<file path="config.mk">
export PLATFORM = asap7
export DESIGN_NAME = seg_counter_display
export DESIGN_NICKNAME = d
export VERILOG_FILES = /design/src/rtl/seg_counter_pkg.sv /design/src/rtl/seg_counter_display_debounce.sv /design/src/rtl/seg_counter_display.sv
export SDC_FILE = /design/constraint.sdc
export NUM_CORES = 1
export LEC_CHECK = 0
export ABC_AREA = 1
export BUFFER_PORTS_ARGS = -buffer_cell BUFx2_ASAP7_75t_R
export CORE_AREA = 1 1 15.2 15.4
export CORNER = BC
export CTS_CLUSTER_SIZE = 10
export DETAILED_ROUTE_END_ITERATION = 12
export DIE_AREA = 0 0 16.2 16.4
export PLACE_DENSITY = 0.76
export SETUP_SLACK_MARGIN = 10.0
export SKIP_LAST_GASP = 1
export SLEW_MARGIN = 5
export SYNTH_ARGS = -nofsm -noshare
export SYNTH_HDL_FRONTEND = slang
export SYNTH_SLANG_ARGS = --single-unit
export TNS_END_PERCENT = 20
</file>
<file path="constraint.sdc">
# times in ps, capacitances in fF
create_clock -name i_Clk -period 180 [get_ports i_Clk]
set_input_delay 27 -clock i_Clk [delete_from_list [all_inputs] [get_ports i_Clk]]
set_output_delay 27 -clock i_Clk [all_outputs]
set_load 2 [all_outputs]
</file>
<file path="src/rtl/seg_counter_pkg.sv">
// seg_counter_pkg
// Shared constants and helpers for the seg_counter_display board block.
//   - DISPLAY_HEX / DISPLAY_CHASE : values accepted by the DISPLAY_MODE parameter
//   - SW_* : bit positions of the four push switches on i_Switch
//   - count_dir_e : counting direction
//   - hex_to_seg() : 4-bit value to active-low 7-segment pattern (bit0=A .. bit6=G)
package seg_counter_pkg;

  localparam int DISPLAY_HEX   = 0;
  localparam int DISPLAY_CHASE = 1;

  localparam int NUM_SWITCHES = 4;
  localparam int SW_RUN       = 0;
  localparam int SW_DIR       = 1;
  localparam int SW_STEP      = 2;
  localparam int SW_CLEAR     = 3;

  typedef enum logic {
    DIR_UP   = 1'b0,
    DIR_DOWN = 1'b1
  } count_dir_e;

  // Active-low segment patterns for the hex digits 0-F.
  function automatic logic [6:0] hex_to_seg(input logic [3:0] nibble);
    logic [6:0] seg;
    case (nibble)
      4'h0:    seg = 7'h40;
      4'h1:    seg = 7'h79;
      4'h2:    seg = 7'h24;
      4'h3:    seg = 7'h30;
      4'h4:    seg = 7'h19;
      4'h5:    seg = 7'h12;
      4'h6:    seg = 7'h02;
      4'h7:    seg = 7'h78;
      4'h8:    seg = 7'h00;
      4'h9:    seg = 7'h10;
      4'hA:    seg = 7'h08;
      4'hB:    seg = 7'h03;
      4'hC:    seg = 7'h46;
      4'hD:    seg = 7'h21;
      4'hE:    seg = 7'h06;
      default: seg = 7'h0E;
    endcase
    return seg;
  endfunction

endpackage

</file>
<file path="src/rtl/seg_counter_display_debounce.sv">
// switch_debounce
// Debounces one push switch. The accepted level only changes after the raw
// input has disagreed with it for DEBOUNCE_CYCLES consecutive clocks, so any
// glitch shorter than that is never seen downstream.
// Ports:
//   i_Clk    : system clock
//   i_Reset  : synchronous active-high reset (level and counter to 0)
//   i_Switch : raw switch level, expected to already be in the i_Clk domain
//   o_Level  : debounced (accepted) level
module switch_debounce #(
  parameter int DEBOUNCE_CYCLES = 250000
) (
  input  logic i_Clk,
  input  logic i_Reset,
  input  logic i_Switch,
  output logic o_Level
);

  localparam int CNT_WIDTH = $clog2(DEBOUNCE_CYCLES);
  localparam logic [CNT_WIDTH-1:0] CNT_LAST = CNT_WIDTH'(DEBOUNCE_CYCLES - 1);

  logic                 level_q, level_d;
  logic [CNT_WIDTH-1:0] stable_cnt_q, stable_cnt_d;

  // The counter holds how many consecutive clocks the raw input has differed
  // from the accepted level; the flip happens on the clock where it already
  // holds DEBOUNCE_CYCLES-1, i.e. the DEBOUNCE_CYCLES-th differing sample.
  always_comb begin
    level_d      = level_q;
    stable_cnt_d = '0;
    if (i_Switch != level_q) begin
      if (stable_cnt_q == CNT_LAST) begin
        level_d      = ~level_q;
        stable_cnt_d = '0;
      end else begin
        stable_cnt_d = stable_cnt_q + CNT_WIDTH'(1);
      end
    end
  end

  always_ff @(posedge i_Clk) begin
    if (i_Reset) begin
      level_q      <= 1'b0;
      stable_cnt_q <= '0;
    end else begin
      level_q      <= level_d;
      stable_cnt_q <= stable_cnt_d;
    end
  end

  assign o_Level = level_q;

endmodule

</file>
<file path="src/rtl/seg_counter_display.sv">
// seg_counter_display
// Prescaled up/down counter shown as two digits on the 7-segment pair and in
// binary on the LEDs. Four debounced push switches give run/pause, direction,
// single-step and clear.
// Ports:
//   i_Clk      : system clock
//   i_Reset    : synchronous active-high reset
//   i_Switch   : raw buttons, active-high; [0]=run/pause [1]=direction
//                [2]=step [3]=clear
//   o_Segment1 : left digit, active-low, bit0=A .. bit6=G
//   o_Segment2 : right digit, active-low, same bit order
//   o_LED      : count[3:0], bits at or above COUNT_WIDTH driven 0
module seg_counter_display
  import seg_counter_pkg::*;
#(
  parameter int DIV_WIDTH       = 22,
  parameter int COUNT_WIDTH     = 8,
  parameter int DEBOUNCE_CYCLES = 250000,
  parameter int DISPLAY_MODE    = 0
) (
  input  logic                    i_Clk,
  input  logic                    i_Reset,
  input  logic [NUM_SWITCHES-1:0] i_Switch,
  output logic [6:0]              o_Segment1,
  output logic [6:0]              o_Segment2,
  output logic [3:0]              o_LED
);

  localparam bit CHASE_MODE = (DISPLAY_MODE == DISPLAY_CHASE);
  // Display contents for a count of zero, loaded directly on reset.
  localparam logic [6:0] SEG1_RESET = CHASE_MODE ? 7'b1111110 : 7'b1000000;
  localparam logic [6:0] SEG2_RESET = CHASE_MODE ? 7'b1111111 : 7'b1000000;

  logic [DIV_WIDTH-1:0]    prescaler_q, prescaler_d;
  logic                    tick;
  logic [NUM_SWITCHES-1:0] level;
  logic [NUM_SWITCHES-1:0] level_prev_q, level_prev_d;
  logic [NUM_SWITCHES-1:0] press_q, press_d;
  logic                    running_q, running_d;
  count_dir_e              dir_q, dir_d;
  logic [COUNT_WIDTH-1:0]  count_q, count_d;
  logic [COUNT_WIDTH-1:0]  count_step;
  logic [7:0]              disp_value;
  logic [2:0]              chase_low;
  logic [6:0]              seg1_q, seg1_d;
  logic [6:0]              seg2_q, seg2_d;
  logic [3:0]              led_q, led_d;

  for (genvar i = 0; i < NUM_SWITCHES; i++) begin : g_debounce
    switch_debounce #(
      .DEBOUNCE_CYCLES(DEBOUNCE_CYCLES)
    ) u_debounce (
      .i_Clk   (i_Clk),
      .i_Reset (i_Reset),
      .i_Switch(i_Switch[i]),
      .o_Level (level[i])
    );
  end

  // Prescaler runs regardless of pause; tick marks its last state before wrap.
  always_comb begin
    prescaler_d = prescaler_q + DIV_WIDTH'(1);
    tick        = &prescaler_q;
  end

  // Press pulses come from the registered previous level, so each rising
  // accepted level produces exactly one registered single-cycle pulse.
  always_comb begin
    level_prev_d = level;
    press_d      = level & ~level_prev_q;
  end

  // Control and count both act on the registered press pulse. The count uses
  // the current dir_q, so a direction toggle coinciding with a tick only
  // affects later ticks.
  always_comb begin
    running_d = running_q ^ press_q[SW_RUN];
    dir_d     = dir_q;
    if (press_q[SW_DIR]) begin
      dir_d = (dir_q == DIR_UP) ? DIR_DOWN : DIR_UP;
    end

    if (dir_q == DIR_UP) begin
      count_step = count_q + COUNT_WIDTH'(1);
    end else begin
      count_step = count_q - COUNT_WIDTH'(1);
    end

    count_d = count_q;
    if (press_q[SW_CLEAR]) begin
      count_d = '0;
    end else if (press_q[SW_STEP] && !running_q) begin
      count_d = count_step;
    end else if (tick && running_q) begin
      count_d = count_step;
    end
  end

  // Display decode from the count zero-extended to 8 bits. In chase mode the
  // value 7..13 lights Segment2 bit (value-7); since value-7 and value+1 agree
  // modulo 8, the low three bits plus one give that position directly.
  always_comb begin
    disp_value = 8'(count_q);
    chase_low  = disp_value[2:0] + 3'd1;
    led_d      = disp_value[3:0];
    seg1_d     = 7'h7F;
    seg2_d     = 7'h7F;
    case (DISPLAY_MODE)
      DISPLAY_CHASE: begin
        if (disp_value < 8'd7) begin
          seg1_d[disp_value[2:0]] = 1'b0;
        end else if (disp_value < 8'd14) begin
          seg2_d[chase_low] = 1'b0;
        end
      end
      DISPLAY_HEX: begin
        seg1_d = hex_to_seg(disp_value[7:4]);
        seg2_d = hex_to_seg(disp_value[3:0]);
      end
      default: begin
        seg1_d = hex_to_seg(disp_value[7:4]);
        seg2_d = hex_to_seg(disp_value[3:0]);
      end
    endcase
  end

  always_ff @(posedge i_Clk) begin
    if (i_Reset) begin
      prescaler_q  <= '0;
      level_prev_q <= '0;
      press_q      <= '0;
      running_q    <= 1'b1;
      dir_q        <= DIR_UP;
      count_q      <= '0;
      seg1_q       <= SEG1_RESET;
      seg2_q       <= SEG2_RESET;
      led_q        <= '0;
    end else begin
      prescaler_q  <= prescaler_d;
      level_prev_q <= level_prev_d;
      press_q      <= press_d;
      running_q    <= running_d;
      dir_q        <= dir_d;
      count_q      <= count_d;
      seg1_q       <= seg1_d;
      seg2_q       <= seg2_d;
      led_q        <= led_d;
    end
  end

  assign o_Segment1 = seg1_q;
  assign o_Segment2 = seg2_q;
  assign o_LED      = led_q;

endmodule

</file>
== Word-level counts from Yosys, hierarchy flattened ==
Memory sizes are Yosys's and may differ from the RTL's. A register that Yosys moved wholly into a read port is not among the register bits.
Index checks and enable logic that the tools add are counted.
Cells by class
  bitwise operators: 11
  multiplexer cells: 4
  equality and inequality tests: 8
  add/sub/neg operators: 7
  reduce and logical (&&, ||, !) cells: 14
Operators with widths (count)
  18-bit by 1-bit adder with 18-bit output, second input constant: 4
  18-bit == test, second input constant: 4
  8-bit 2-to-1 mux: 3
  22-bit by 1-bit adder with 22-bit output, second input constant: 1
  22-bit AND reduction: 1
  3-bit OR reduction: 4
  8-bit by 1-bit adder with 8-bit output, second input constant: 1
  1-bit inverter: 8
  2-bit AND reduction: 4
  8-bit by 1-bit subtractor with 8-bit output, second input constant: 1
  4-bit bitwise AND: 1
  1-bit inequality test: 4
  4-bit inverter: 1
  1-bit logical AND: 2
  2-bit nonzero test: 1
  2-bit OR reduction: 1
  1-bit logical NOT: 1
  1-bit 2-to-1 mux: 1
  1-bit XOR: 1
Word-level totals
  input bits: 6
  bits in read-only memories: 224
  memories: 2
  logic and storage cells: 61
  output and inout bits: 18
  register bits: 120
Memories
  (no name shown): words 16, width 7, read ports 1, clocked after memory_dff 1, wr ports 0, RTL line seg_counter_pkg.sv:26  | case (nibble)
  (no name shown): words 16, width 7, read ports 1, clocked after memory_dff 1, wr ports 0, RTL line seg_counter_pkg.sv:26

== Longest topological paths before layout ==
Gate-level depths: netlist of run 1.
  word-level depth: 4
  depth in mapped cells: 9

== Hierarchy ==
A second synthesis of run 1 with hierarchy kept.
Second synthesis, totals
  cell total of the unflattened synthesis: 871
  area total of the unflattened synthesis: 109.350 sq um
Modules (own cells, without submodules)
  switch_debounce: instances 4, seq. area each 5.540 sq um, cells each 136, area each 17.102 sq um
  seg_counter_display: instances 1, seq. area each 16.913 sq um, cells each 327, area each 40.941 sq um

== Worst setup path before layout of run 1 ==
Ideal clock, no wire load.
  path kind: reg2reg
  start point: register count_q[0]
  end point: register count_q[6]
  stages on the path, launching flop included: 9
  arrival: 175.4 ps
  path slack: -10.5 ps
  data required time: 164.9 ps
  setup time: 15.1 ps
  buffers on the path: 1
  path through: DFFHQNx1 BUFx2 INVx1 FAx1 NOR2x1 NAND2x1 AOI21x1 XNOR2x2 AOI21x1
Between the ends
  cells in the longest elaborated chain, start to end: 4
RTL lines
  from (decl): RTL line seg_counter_display.sv:41  | logic [COUNT_WIDTH-1:0] count_q, count_d;
  from (signal assigned): RTL line seg_counter_display.sv:144  | count_q <= count_d;
  8-bit by 1-bit adder with 8-bit output or 8-bit by 1-bit subtractor with 8-bit output (tied branches): RTL line seg_counter_display.sv:84, seg_counter_display.sv:86
  8-bit 2-to-1 mux (*): RTL line seg_counter_display.sv:83  | if (dir_q == DIR_UP) begin
  8-bit 2-to-1 mux: RTL line seg_counter_display.sv:94  | end else if (tick && running_q) begin
  8-bit 2-to-1 mux (*): RTL line seg_counter_display.sv:92  | end else if (press_q[SW_STEP] && !running_q) begin
Mark *: on every way between the ends. The rest lies on a longest branch, timed or not. The select of a mux whose other input is x is not followed.
A chain may end at the register's enable or synchronous reset.

== Worst setup path in the final report of run 1 ==
  start point: register g_debounce[3].u_debounce.stable_cnt_q[1]
  end point: register g_debounce[3].u_debounce.stable_cnt_q[6]
Between the ends
  cells in the longest elaborated chain, start to end: 2
RTL lines
  from (decl): RTL line seg_counter_display_debounce.sv:23  | logic [CNT_WIDTH-1:0] stable_cnt_q, stable_cnt_d;
  from (signal assigned): RTL line seg_counter_display_debounce.sv:47  | stable_cnt_q <= stable_cnt_d;
  parallel branches: the longest is 2 deep, another holds 18-bit by 1-bit adder with 18-bit output
Parallel ways; which one is timed is not known.

==> results of run 1 <==
==> layout make-up <==
type	instances	area (µm²)	share of cell area, %
clock buffer	30	6.022	5.194
clock inverter	2	0.1458	0.1258
inverter	124	5.540	4.779
multi-input combinational	519	52.50	45.28
sequential	134	39.10	33.73
tap	106	3.091	2.666
timing repair buffer	111	9.535	8.224
==> worst min path at each step <==
stage	start	end
2_1_floorplan	i_Switch[1]	g_debounce[1].u_debounce.o_Level
3_3_place_gp	level_prev_q[3]	press_q[3]
3_5_place_dp	level_prev_q[2]	press_q[2]
4_1_cts	i_Switch[1]	g_debounce[1].u_debounce.o_Level
5_1_grt	i_Switch[1]	g_debounce[1].u_debounce.o_Level
6_report	i_Switch[1]	g_debounce[1].u_debounce.o_Level
==> kinds of logic after synthesis <==
group           Yosys count  share of synthesized area [%]
flops                   134                          39.85
buf+inv                 145                          7.330
fa+ha+maj                 1                         0.2081
xor+xnor                 23                          3.762
compound gates          123                          13.72
simple gates            372                          35.13
==> per-stage QoR <==
stage	worst slack (ps)	hold WS, ps
5_1_grt	4.300	5.600
2_1_floorplan	-3.240	30.06
3_5_place_dp	0.8838	34.52
4_1_cts	9.101	6.729
3_3_place_gp	3.157	34.60
6_report	8.925	7.753
==> timing repair <==
item,CTS,global route
hold buffers,8,0
endpoints found under the setup margin,20,65
endpoints found under the hold margin,8,0
setup buffers,3,12
pin swaps,3,9
resized for setup,0,7
cloned,1,0
==> power breakdown <==
group | switching [mW] | internal, mW
sequential | 0.00518 | 1.13
combinational | 0.0415 | 0.0311
clock | 0.449 | 0.929
total | 0.496 | 2.09
==> critical path, stage by stage, from the launching register on <==
cell	delay, ps
DFFHQNx1	44
NOR2x2	13
BUFx3	17
AND2x2	16
INVx1	10
OR4x1	29
XOR2x2	22
NOR2x1	7
==> flip-flops by register name, summed over array words and instances (netlist names), 4 cells and up <==
name,flops
g_debounce.u_debounce.stable_cnt_q,72
prescaler_q,22
count_q,8
o_Segment1,7
o_Segment2,7
g_debounce.u_debounce.o_Level,4
level_prev_q,4
o_LED,4
press_q,4
==> Yosys cell counts (7+ instances only) <==
cell | count | area, µm²
AND2x2 | 38 | 3.324
AND3x1 | 75 | 6.561
AO21x1 | 29 | 2.537
AOI21x1 | 39 | 4.549
BUFx2 | 13 | 0.9477
DFFHQNx1 | 134 | 39.07
INVx1 | 124 | 5.424
NAND2x1 | 107 | 9.360
NAND3x1 | 7 | 1.123
NOR2x1 | 100 | 8.748
NOR2x2 | 8 | 1.166
NOR3x1 | 7 | 1.123
OA21x2 | 19 | 1.939
OAI21x1 | 26 | 3.033
OR3x1 | 7 | 0.6124
OR4x1 | 12 | 1.225
XNOR2x2 | 7 | 1.123
XOR2x2 | 16 | 2.566
==> metal layers <==
metal | GRT usage, % | vias up | wire length, µm
M7 | 0 | - | 0
M3 | 13.67 | 177 | 671
M1 | - | 2734 | -
M2 | 15.00 | 3261 | 590
M5 | 1.846 | 0 | 22
M4 | 2.230 | 23 | 84
M6 | 0 | 0 | 0
==> results.cfg, run 1 <==
[run_status]
status = finished, final reports clean

[logic_synthesis]
synthesis.instances = 798
syn_avg_cell_area_um2 = 0.1229
async_reset_ff_share_pct = 0
ys_ff_latch = 134
yosysSeqAreaShare_pct = 39.85
yosysUniqueCellTypes = 29
ys.warnings.count = 1
synth_ff_type = DFFHQNx1
syn-cell-area_um2 = 98.07
synth_fp_nets = 805

[sta]
post-route-period-util_pct = 95.04
setup_viol = 0
finalClockSkew_ps = 3.908
hold_viol = 0
max_slew_margin_pct = 83.73
post-route-min-period_ps = 171.1
final.setup.tns_ps = 0
worst_pin_slew_ps = 52.06
max_freq_ghz = 5.845
rsz0062_at_grt = true
maxSlewViolCount = 0

[floorplanning]
die_w_um = 16.20
core_area_um2 = 202.5
dieHeight_um = 16.40
die_area_um2 = 265.7
ioPinCount = 24
num_rows = 53
initial_utilization_pct = 48.44

[placement]
gp_congestion = 0.5590
post_dp_cell_area_um2 = 107.5
dp_cells = 970
port_buffers = 23
hpwl_um = 1017

[clock_tree]
cts_made_buffers = 17
htreeDepth = 4
clock_latency_ps = 62
clk_pin_slew_ps = 11
clk_path_buf_depth = 2
clkSinkCount = 134
cts_tree = done
cts_root_buf = BUFx4

[global_routing]
grt_start_max_net_pins = 20
overflow = 0
grt_pass1_vias = 6061
grt_util_all_layers_pct = 6.721
grt_pass1_wl_um = 2422

[final_layout]
fin_area_um2 = 115.9
final-instance-count-excl-fill = 1026
nets = 914
antenna_cells = 0
area_growth_pct = 18.23
fillCellCount = 1017
drive_above_1_share_pct = 28.80
final_common_cell = DFFHQNx1
fin_util_pct = 57.27
layout_common_cells = DFFHQNx1, INVx1, NAND2x1, NOR2x1

[flow_run]
maxCapViolCount = 0

[route]
drtAntennaViolNets = 0
routed_via_density = 6.038
drtIter0Drc = 120
vias = 6195
remaining_drc_errors = 0
drt-pass1-iter-count = 4
drt-wirelength-per-cell_um = 1.334
drt-total-wl_um = 1369

[worst_hold_path]
hold_depth = 5
hp-class = primary input to flop

[critical_path]
endpoint_kind = flop
worstSetupEndpoint = g_debounce[3].u_debounce.stable_cnt_q[6]
worstReg2RegStart = g_debounce[3].u_debounce.stable_cnt_q[1]
reg2reg_slack_ps = 9
path_max_fanout = 4
cp.required_ps = 231
crit_start = g_debounce[3].u_debounce.stable_cnt_q[1]
worst-r2r-cell-count = 7
r2r-end = g_debounce[3].u_debounce.stable_cnt_q[6]
worstPathArrival_ps = 222
start_kind = flop
criticalPathCategory = flop to flop

[power]
power.total_mw = 2.587
ir_drop_uv = 8329
power_density_nw_per_um2 = 22310
leakage_nw = 77.53
Power figures use the tool's default switching activity.
==> run 2: changes to the inputs <==
--- a/config.mk
+++ b/config.mk
@@ -5,14 +5,14 @@
 export SDC_FILE = /design/constraint.sdc
 export NUM_CORES = 1
 export LEC_CHECK = 0
-export ABC_AREA = 1
+export ABC_AREA = 0
 export BUFFER_PORTS_ARGS = -buffer_cell BUFx2_ASAP7_75t_R
-export CORE_AREA = 1 1 15.2 15.4
+export CORE_AREA = 1 1 14.3 14.5
 export CORNER = BC
 export CTS_CLUSTER_SIZE = 10
 export DETAILED_ROUTE_END_ITERATION = 12
-export DIE_AREA = 0 0 16.2 16.4
-export PLACE_DENSITY = 0.76
+export DIE_AREA = 0 0 15.3 15.5
+export PLACE_DENSITY = 0.77
 export SETUP_SLACK_MARGIN = 10.0
 export SKIP_LAST_GASP = 1
 export SLEW_MARGIN = 5
==> run 2 against run 1 <==
The run now ends with setup timing unresolved. Clock power down 11%. Clock skew fell by 0.63 ps. Die area shrank 11%. Critical path depth decreased by 1. Non-clock buffer count rose by 56. Global-route usage up 0.84 points.
==> results.cfg, run 2 <==
[route]
drt-total-wl_um = 1404
drtAntennaViolNets = 0
drt-wirelength-per-cell_um = 1.545
drt-pass1-iter-count = 3
vias = 5916
drtIter0Drc = 127
remaining_drc_errors = 0
routed_via_density = 6.508

[logic_synthesis]
synth_fp_nets = 647
synth_top_area_cell = DFFHQNx1
synthDominantCellAreaShare_pct = 45.00
syn-cell-area_um2 = 86.84
yosysSeqAreaShare_pct = 45.00
synth_ff_type = DFFHQNx1
synthesis.instances = 640
yosysUniqueCellTypes = 37
yosysMostFrequentCell = DFFHQNx1
ys_ff_latch = 134
yosys-top-cells-area = DFFHQNx1, AND3x1, NAND2x1
synth_common_cells = DFFHQNx1, AND3x1, NAND2x1
syn_avg_cell_area_um2 = 0.1357
ys.warnings.count = 1
async_reset_ff_share_pct = 0

[clock_tree]
clk_path_buf_depth = 2
clkSinkCount = 134
cts_root_buf = BUFx4
clock_latency_ps = 61
clk_pin_slew_ps = 11
cts_made_buffers = 17
htreeDepth = 4
cts_tree = done

[placement]
gp_congestion = 0.5473
post_dp_cell_area_um2 = 100.9
port_buffers = 23
hpwl_um = 1010

[floorplanning]
dieHeight_um = 15.50
num_rows = 49
ioPinCount = 24
core_area_um2 = 175.0
die_w_um = 15.30
die_area_um2 = 237.2
initial_utilization_pct = 49.61

[final_layout]
antenna_cells = 0
nets = 806
fin_area_um2 = 107.9
final_common_cell = DFFHQNx1
fin_util_pct = 61.65
largest_register = g_debounce.u_debounce.stable_cnt_q
reg.largest.list = g_debounce.u_debounce.stable_cnt_q: 72 flops, prescaler_q: 22 flops, count_q: 8 flops
largest_reg_flops = 72
layout_common_cells = DFFHQNx1, BUFx3, AND3x1, NAND2x1, INVx1
area_growth_pct = 24.26
drive_above_1_share_pct = 40.57

[sta]
max_slew_margin_pct = 81.64
max_freq_ghz = 4.597
setup_viol = 77
maxSlewViolCount = 0
rsz0062_at_grt = true
hold_viol = 0
post-route-min-period_ps = 217.5
fin_ws_ps = -37.52
post-route-period-util_pct = 120.8
finalClockSkew_ps = 3.276
worst_pin_slew_ps = 58.74

[power]
leakage_nw = 81.34
ir_drop_uv = 7591
power_density_nw_per_um2 = 22600

[run_status]
status = complete, but fails checks
violations = setup timing

[worst_hold_path]
hp-class = primary input to flop

[flow_run]
maxCapViolCount = 0

[global_routing]
grt_start_max_net_pins = 19
grt_pass1_wl_um = 2419
grt_pass1_vias = 5830
grt_util_all_layers_pct = 7.560
overflow = 0

[critical_path]
endpoint_kind = flop
worstPathArrival_ps = 269
start_kind = flop
cp.required_ps = 232
criticalPathCategory = flop to flop
path_max_fanout = 8
-- run 2: cell count changes after synthesis, sizes merged, moves of 8 or more --
cell	previous run	this run
AND5	0	8
AO21	29	12
OR3	7	45
OA21	19	9
OR5	0	11
AND4	1	9
XOR2	16	24
NOR2	108	20
INV	124	50
NAND2	111	58
AOI21	39	5
OR4	12	25
OR2	6	25
-- run 2: cell type report --
class | instances | area [µm²]
Inverter | 50 | 2.216
Clock inverter | 4 | 0.3208
Clock buffer | 27 | 5.118
Fill cell | 820 | 67.13
Sequential cell | 134 | 39.07
Timing Repair Buffer | 167 | 14.73
Multi-Input combinational cell | 429 | 43.59
Tap cell | 98 | 2.858
-- run 2: where the power goes --
part           switching [mW]  internal [mW]
Combinational          0.0355         0.0343
Sequential            0.00291           1.13
Clock                   0.447          0.788
Total                   0.486           1.95
-- run 2: critical path, cell delays in order, from the launching register on --
cell and delay [ps]:
DFFHQNx1 38, OR5x2 41, OR5x2 49, BUFx6f 19, OR3x4 34, NAND2x1 9
AND3x1 18
-- run 2: per-layer routing --
metal / GRT usage (%) / wire [µm] / vias up
M7: 0 / 0 / -
M6: 0 / 0 / 0
M5: 2.410 / 30 / 0
M4: 1.943 / 77 / 30
M3: 16.46 / 757 / 204
M2: 15.76 / 538 / 3172
M1: - / - / 2510
-- run 2: cell families after synthesis --
family | count (synthesis) | synth area share (%)
AND/OR/NAND/NOR | 331 | 35.34
flip-flops | 134 | 45.00
buffers and inverters | 77 | 5.054
AO/OA/AOI/OAI | 63 | 8.160
XOR/XNOR | 32 | 5.910
adder cells (fa/ha/maj) | 3 | 0.5373
-- run 2: repair_timing --
action	in CTS	in global routing
pin swaps	17	16
setup buffers	5	2
hold buffers	7	0
cloned	0	2
resized for setup	2	2
endpoints found under the hold margin	6	0
setup endpoints to repair	94	94
-- run 2: final timing paths --
check / startpoint / endpoint / slack, ps / cells after the start
setup / recovery: prescaler_q[3] / prescaler_q[13] / -38 / 6
hold / removal: i_Reset / o_LED[1] / 2 / 3
setup reg to reg: prescaler_q[3] / prescaler_q[13] / -38 / 6
hold reg to reg: level_prev_q[0] / press_q[0] / 36 / 1
-- run 2: metrics by stage --
step	power (mW)	TNS, ps	instances	worst slack (ps)	hold slack, ps
3_5_place_dp	1.232	-1108	862	-45.20	36.46
5_1_grt	2.490	-1366	909	-41.81	2.118
6_report	2.439	-939.3	909	-37.52	2.484
2_1_floorplan	1.212	-1744	640	-50.72	34.99
3_3_place_gp	1.231	-932.6	862	-43.17	36.22
4_1_cts	2.450	-983.9	905	-37.11	2.313
==> run 3: changes to the inputs <==
--- a/config.mk
+++ b/config.mk
@@ -7,12 +7,14 @@
 export LEC_CHECK = 0
 export ABC_AREA = 0
 export BUFFER_PORTS_ARGS = -buffer_cell BUFx2_ASAP7_75t_R
-export CORE_AREA = 1 1 14.3 14.5
+export CELL_PAD_IN_SITES_DETAIL_PLACEMENT = 1
+export CELL_PAD_IN_SITES_GLOBAL_PLACEMENT = 1
+export CORE_AREA = 1 1 15 15.2
 export CORNER = BC
 export CTS_CLUSTER_SIZE = 10
 export DETAILED_ROUTE_END_ITERATION = 12
-export DIE_AREA = 0 0 15.3 15.5
-export PLACE_DENSITY = 0.77
+export DIE_AREA = 0 0 16 16.2
+export PLACE_DENSITY = 0.83
 export SETUP_SLACK_MARGIN = 10.0
 export SKIP_LAST_GASP = 1
 export SLEW_MARGIN = 5
==> run 3 against run 2 <==
The run still ends with setup timing unresolved. Power increased by 8.4%. Final cell count up 2.8%. Utilization shrank 5.2 points. Clock power rose by 17%. Critical path type unchanged.
==> results.cfg, run 3 (same netlist as run 2, synthesis figures left out) <==
[sta]
hold_viol = 0
post-route-min-period_ps = 213.3
final.setup.tns_ps = -1003
post-route-period-util_pct = 118.5
worst_pin_slew_ps = 54.86
fin_hold_ws_ps = 5.737
rsz0062_at_grt = true
max_slew_margin_pct = 82.86
maxSlewViolCount = 0
finalClockSkew_ps = 4.409
setup_viol = 76
fin_ws_ps = -33.32
max_freq_ghz = 4.688

[worst_hold_path]
hold_depth = 4
hold_start = i_Reset
hp-class = primary input to flop

[final_layout]
largest_register = g_debounce.u_debounce.stable_cnt_q
largest_reg_flops = 72
fin_area_um2 = 110.5
nets = 824
final-instance-count-excl-fill = 934
final_common_cell = BUFx3
layout_common_cells = BUFx3, DFFHQNx1, AND3x1, NAND2x1, INVx1
fillCellCount = 1311
fin_util_pct = 56.48
drive_above_1_share_pct = 41.93
antenna_cells = 0
area_growth_pct = 27.22
reg.largest.list = g_debounce.u_debounce.stable_cnt_q: 72 flops, prescaler_q: 22 flops, count_q: 8 flops

[floorplanning]
dieHeight_um = 16.20
die_w_um = 16
num_rows = 52
ioPinCount = 24
die_area_um2 = 259.2
core_area_um2 = 195.6
initial_utilization_pct = 44.39

[placement]
dp_slack_ps = -43.75
hpwl_um = 1202
post_dp_cell_area_um2 = 102.1
gp_congestion = 0.5649
port_buffers = 23
dp_cells = 880

[global_routing]
m2_usage_pct = 16.45
overflow = 0
m3_usage_pct = 18.90
grt_busiest_layer = M3
grt_pass1_wl_um = 2846
use_m4_pct = 2.137
grt_util_all_layers_pct = 8.266
grt_start_max_net_pins = 19
grt_pass1_vias = 6293

[route]
drt-total-wl_um = 1727
drt-wirelength-per-cell_um = 1.849
drtIter0Drc = 135
routed_via_density = 6.546
vias = 6114
drtAntennaViolNets = 0
remaining_drc_errors = 0
drt-pass1-iter-count = 4

[critical_path]
criticalPathCategory = flop to flop
cp.required_ps = 234
crit_start = prescaler_q[3]
endpoint_kind = flop
start_kind = flop
worstReg2RegStart = prescaler_q[3]
worst-r2r-cell-count = 6
worstPathArrival_ps = 267
path_max_fanout = 7

[run_status]
violations = setup timing
status = complete, but fails checks

[flow_run]
maxCapViolCount = 0

[clock_tree]
cts_root_buf = BUFx4
cts_tree = done
clk_pin_slew_ps = 12
cts_made_buffers = 17
clk_path_buf_depth = 2
clock_latency_ps = 64
htreeDepth = 4
clkSinkCount = 134

[power]
power.total_mw = 2.645
leakage_nw = 84.71
power_density_nw_per_um2 = 23940
ir_drop_uv = 7253
## run 3: changes by cell type in the layout (fill, tap and decap cells not counted), moves of 2 or more
cell,change
BUFx4f,-4
INVx6,+2
INVx5,+2
BUFx3,+17
BUFx24,+3
INVx3,+2
## run 3: cell type report
class	instances	area, µm²	area share (%)
Timing Repair Buffer	185	16.29	14.74
Inverter	50	2.245	2.032
Tap cell	104	3.033	2.745
Multi-Input combinational cell	429	43.42	39.30
Sequential cell	134	39.07	35.37
Clock inverter	9	0.8311	0.7523
Clock buffer	23	5.584	5.055
## run 3: worst max-delay path, stage by stage, from the launching register on
cell and delay (ps):
DFFHQNx1 38, OR5x2 40, OR5x2 48, BUFx6f 18, OR4x2 33, NAND2x1 9
AND3x1 18
## run 3: per-layer routing
layer,vias to the layer above,wire length (µm)
M7,-,0
M6,0,0
M5,0,30
M4,34,79
M3,161,962
M2,3372,655
M1,2547,-
## run 3: path summary, 6_finish.rpt
kind	end	slack, ps
max	prescaler_q[14]	-33
min	level_prev_q[2]	6
max reg2reg	prescaler_q[14]	-33
min reg2reg	press_q[1]	35
## run 3: where the power goes
part	total, mW	switching, mW	internal (mW)
combinational	0.0730	0.0373	0.0356
clock	1.44	0.511	0.927
sequential	1.13	0.00303	1.13
total	2.64	0.552	2.09
## run 3: what timing repair did
item / in CTS / in global routing
setup buffers: 8 / 4
endpoints found under the hold margin: 17 / 0
endpoints found under the setup margin: 92 / 94
cloned: 0 / 2
hold buffers: 8 / 0
resized for setup: 3 / 5
pin swaps: 18 / 19
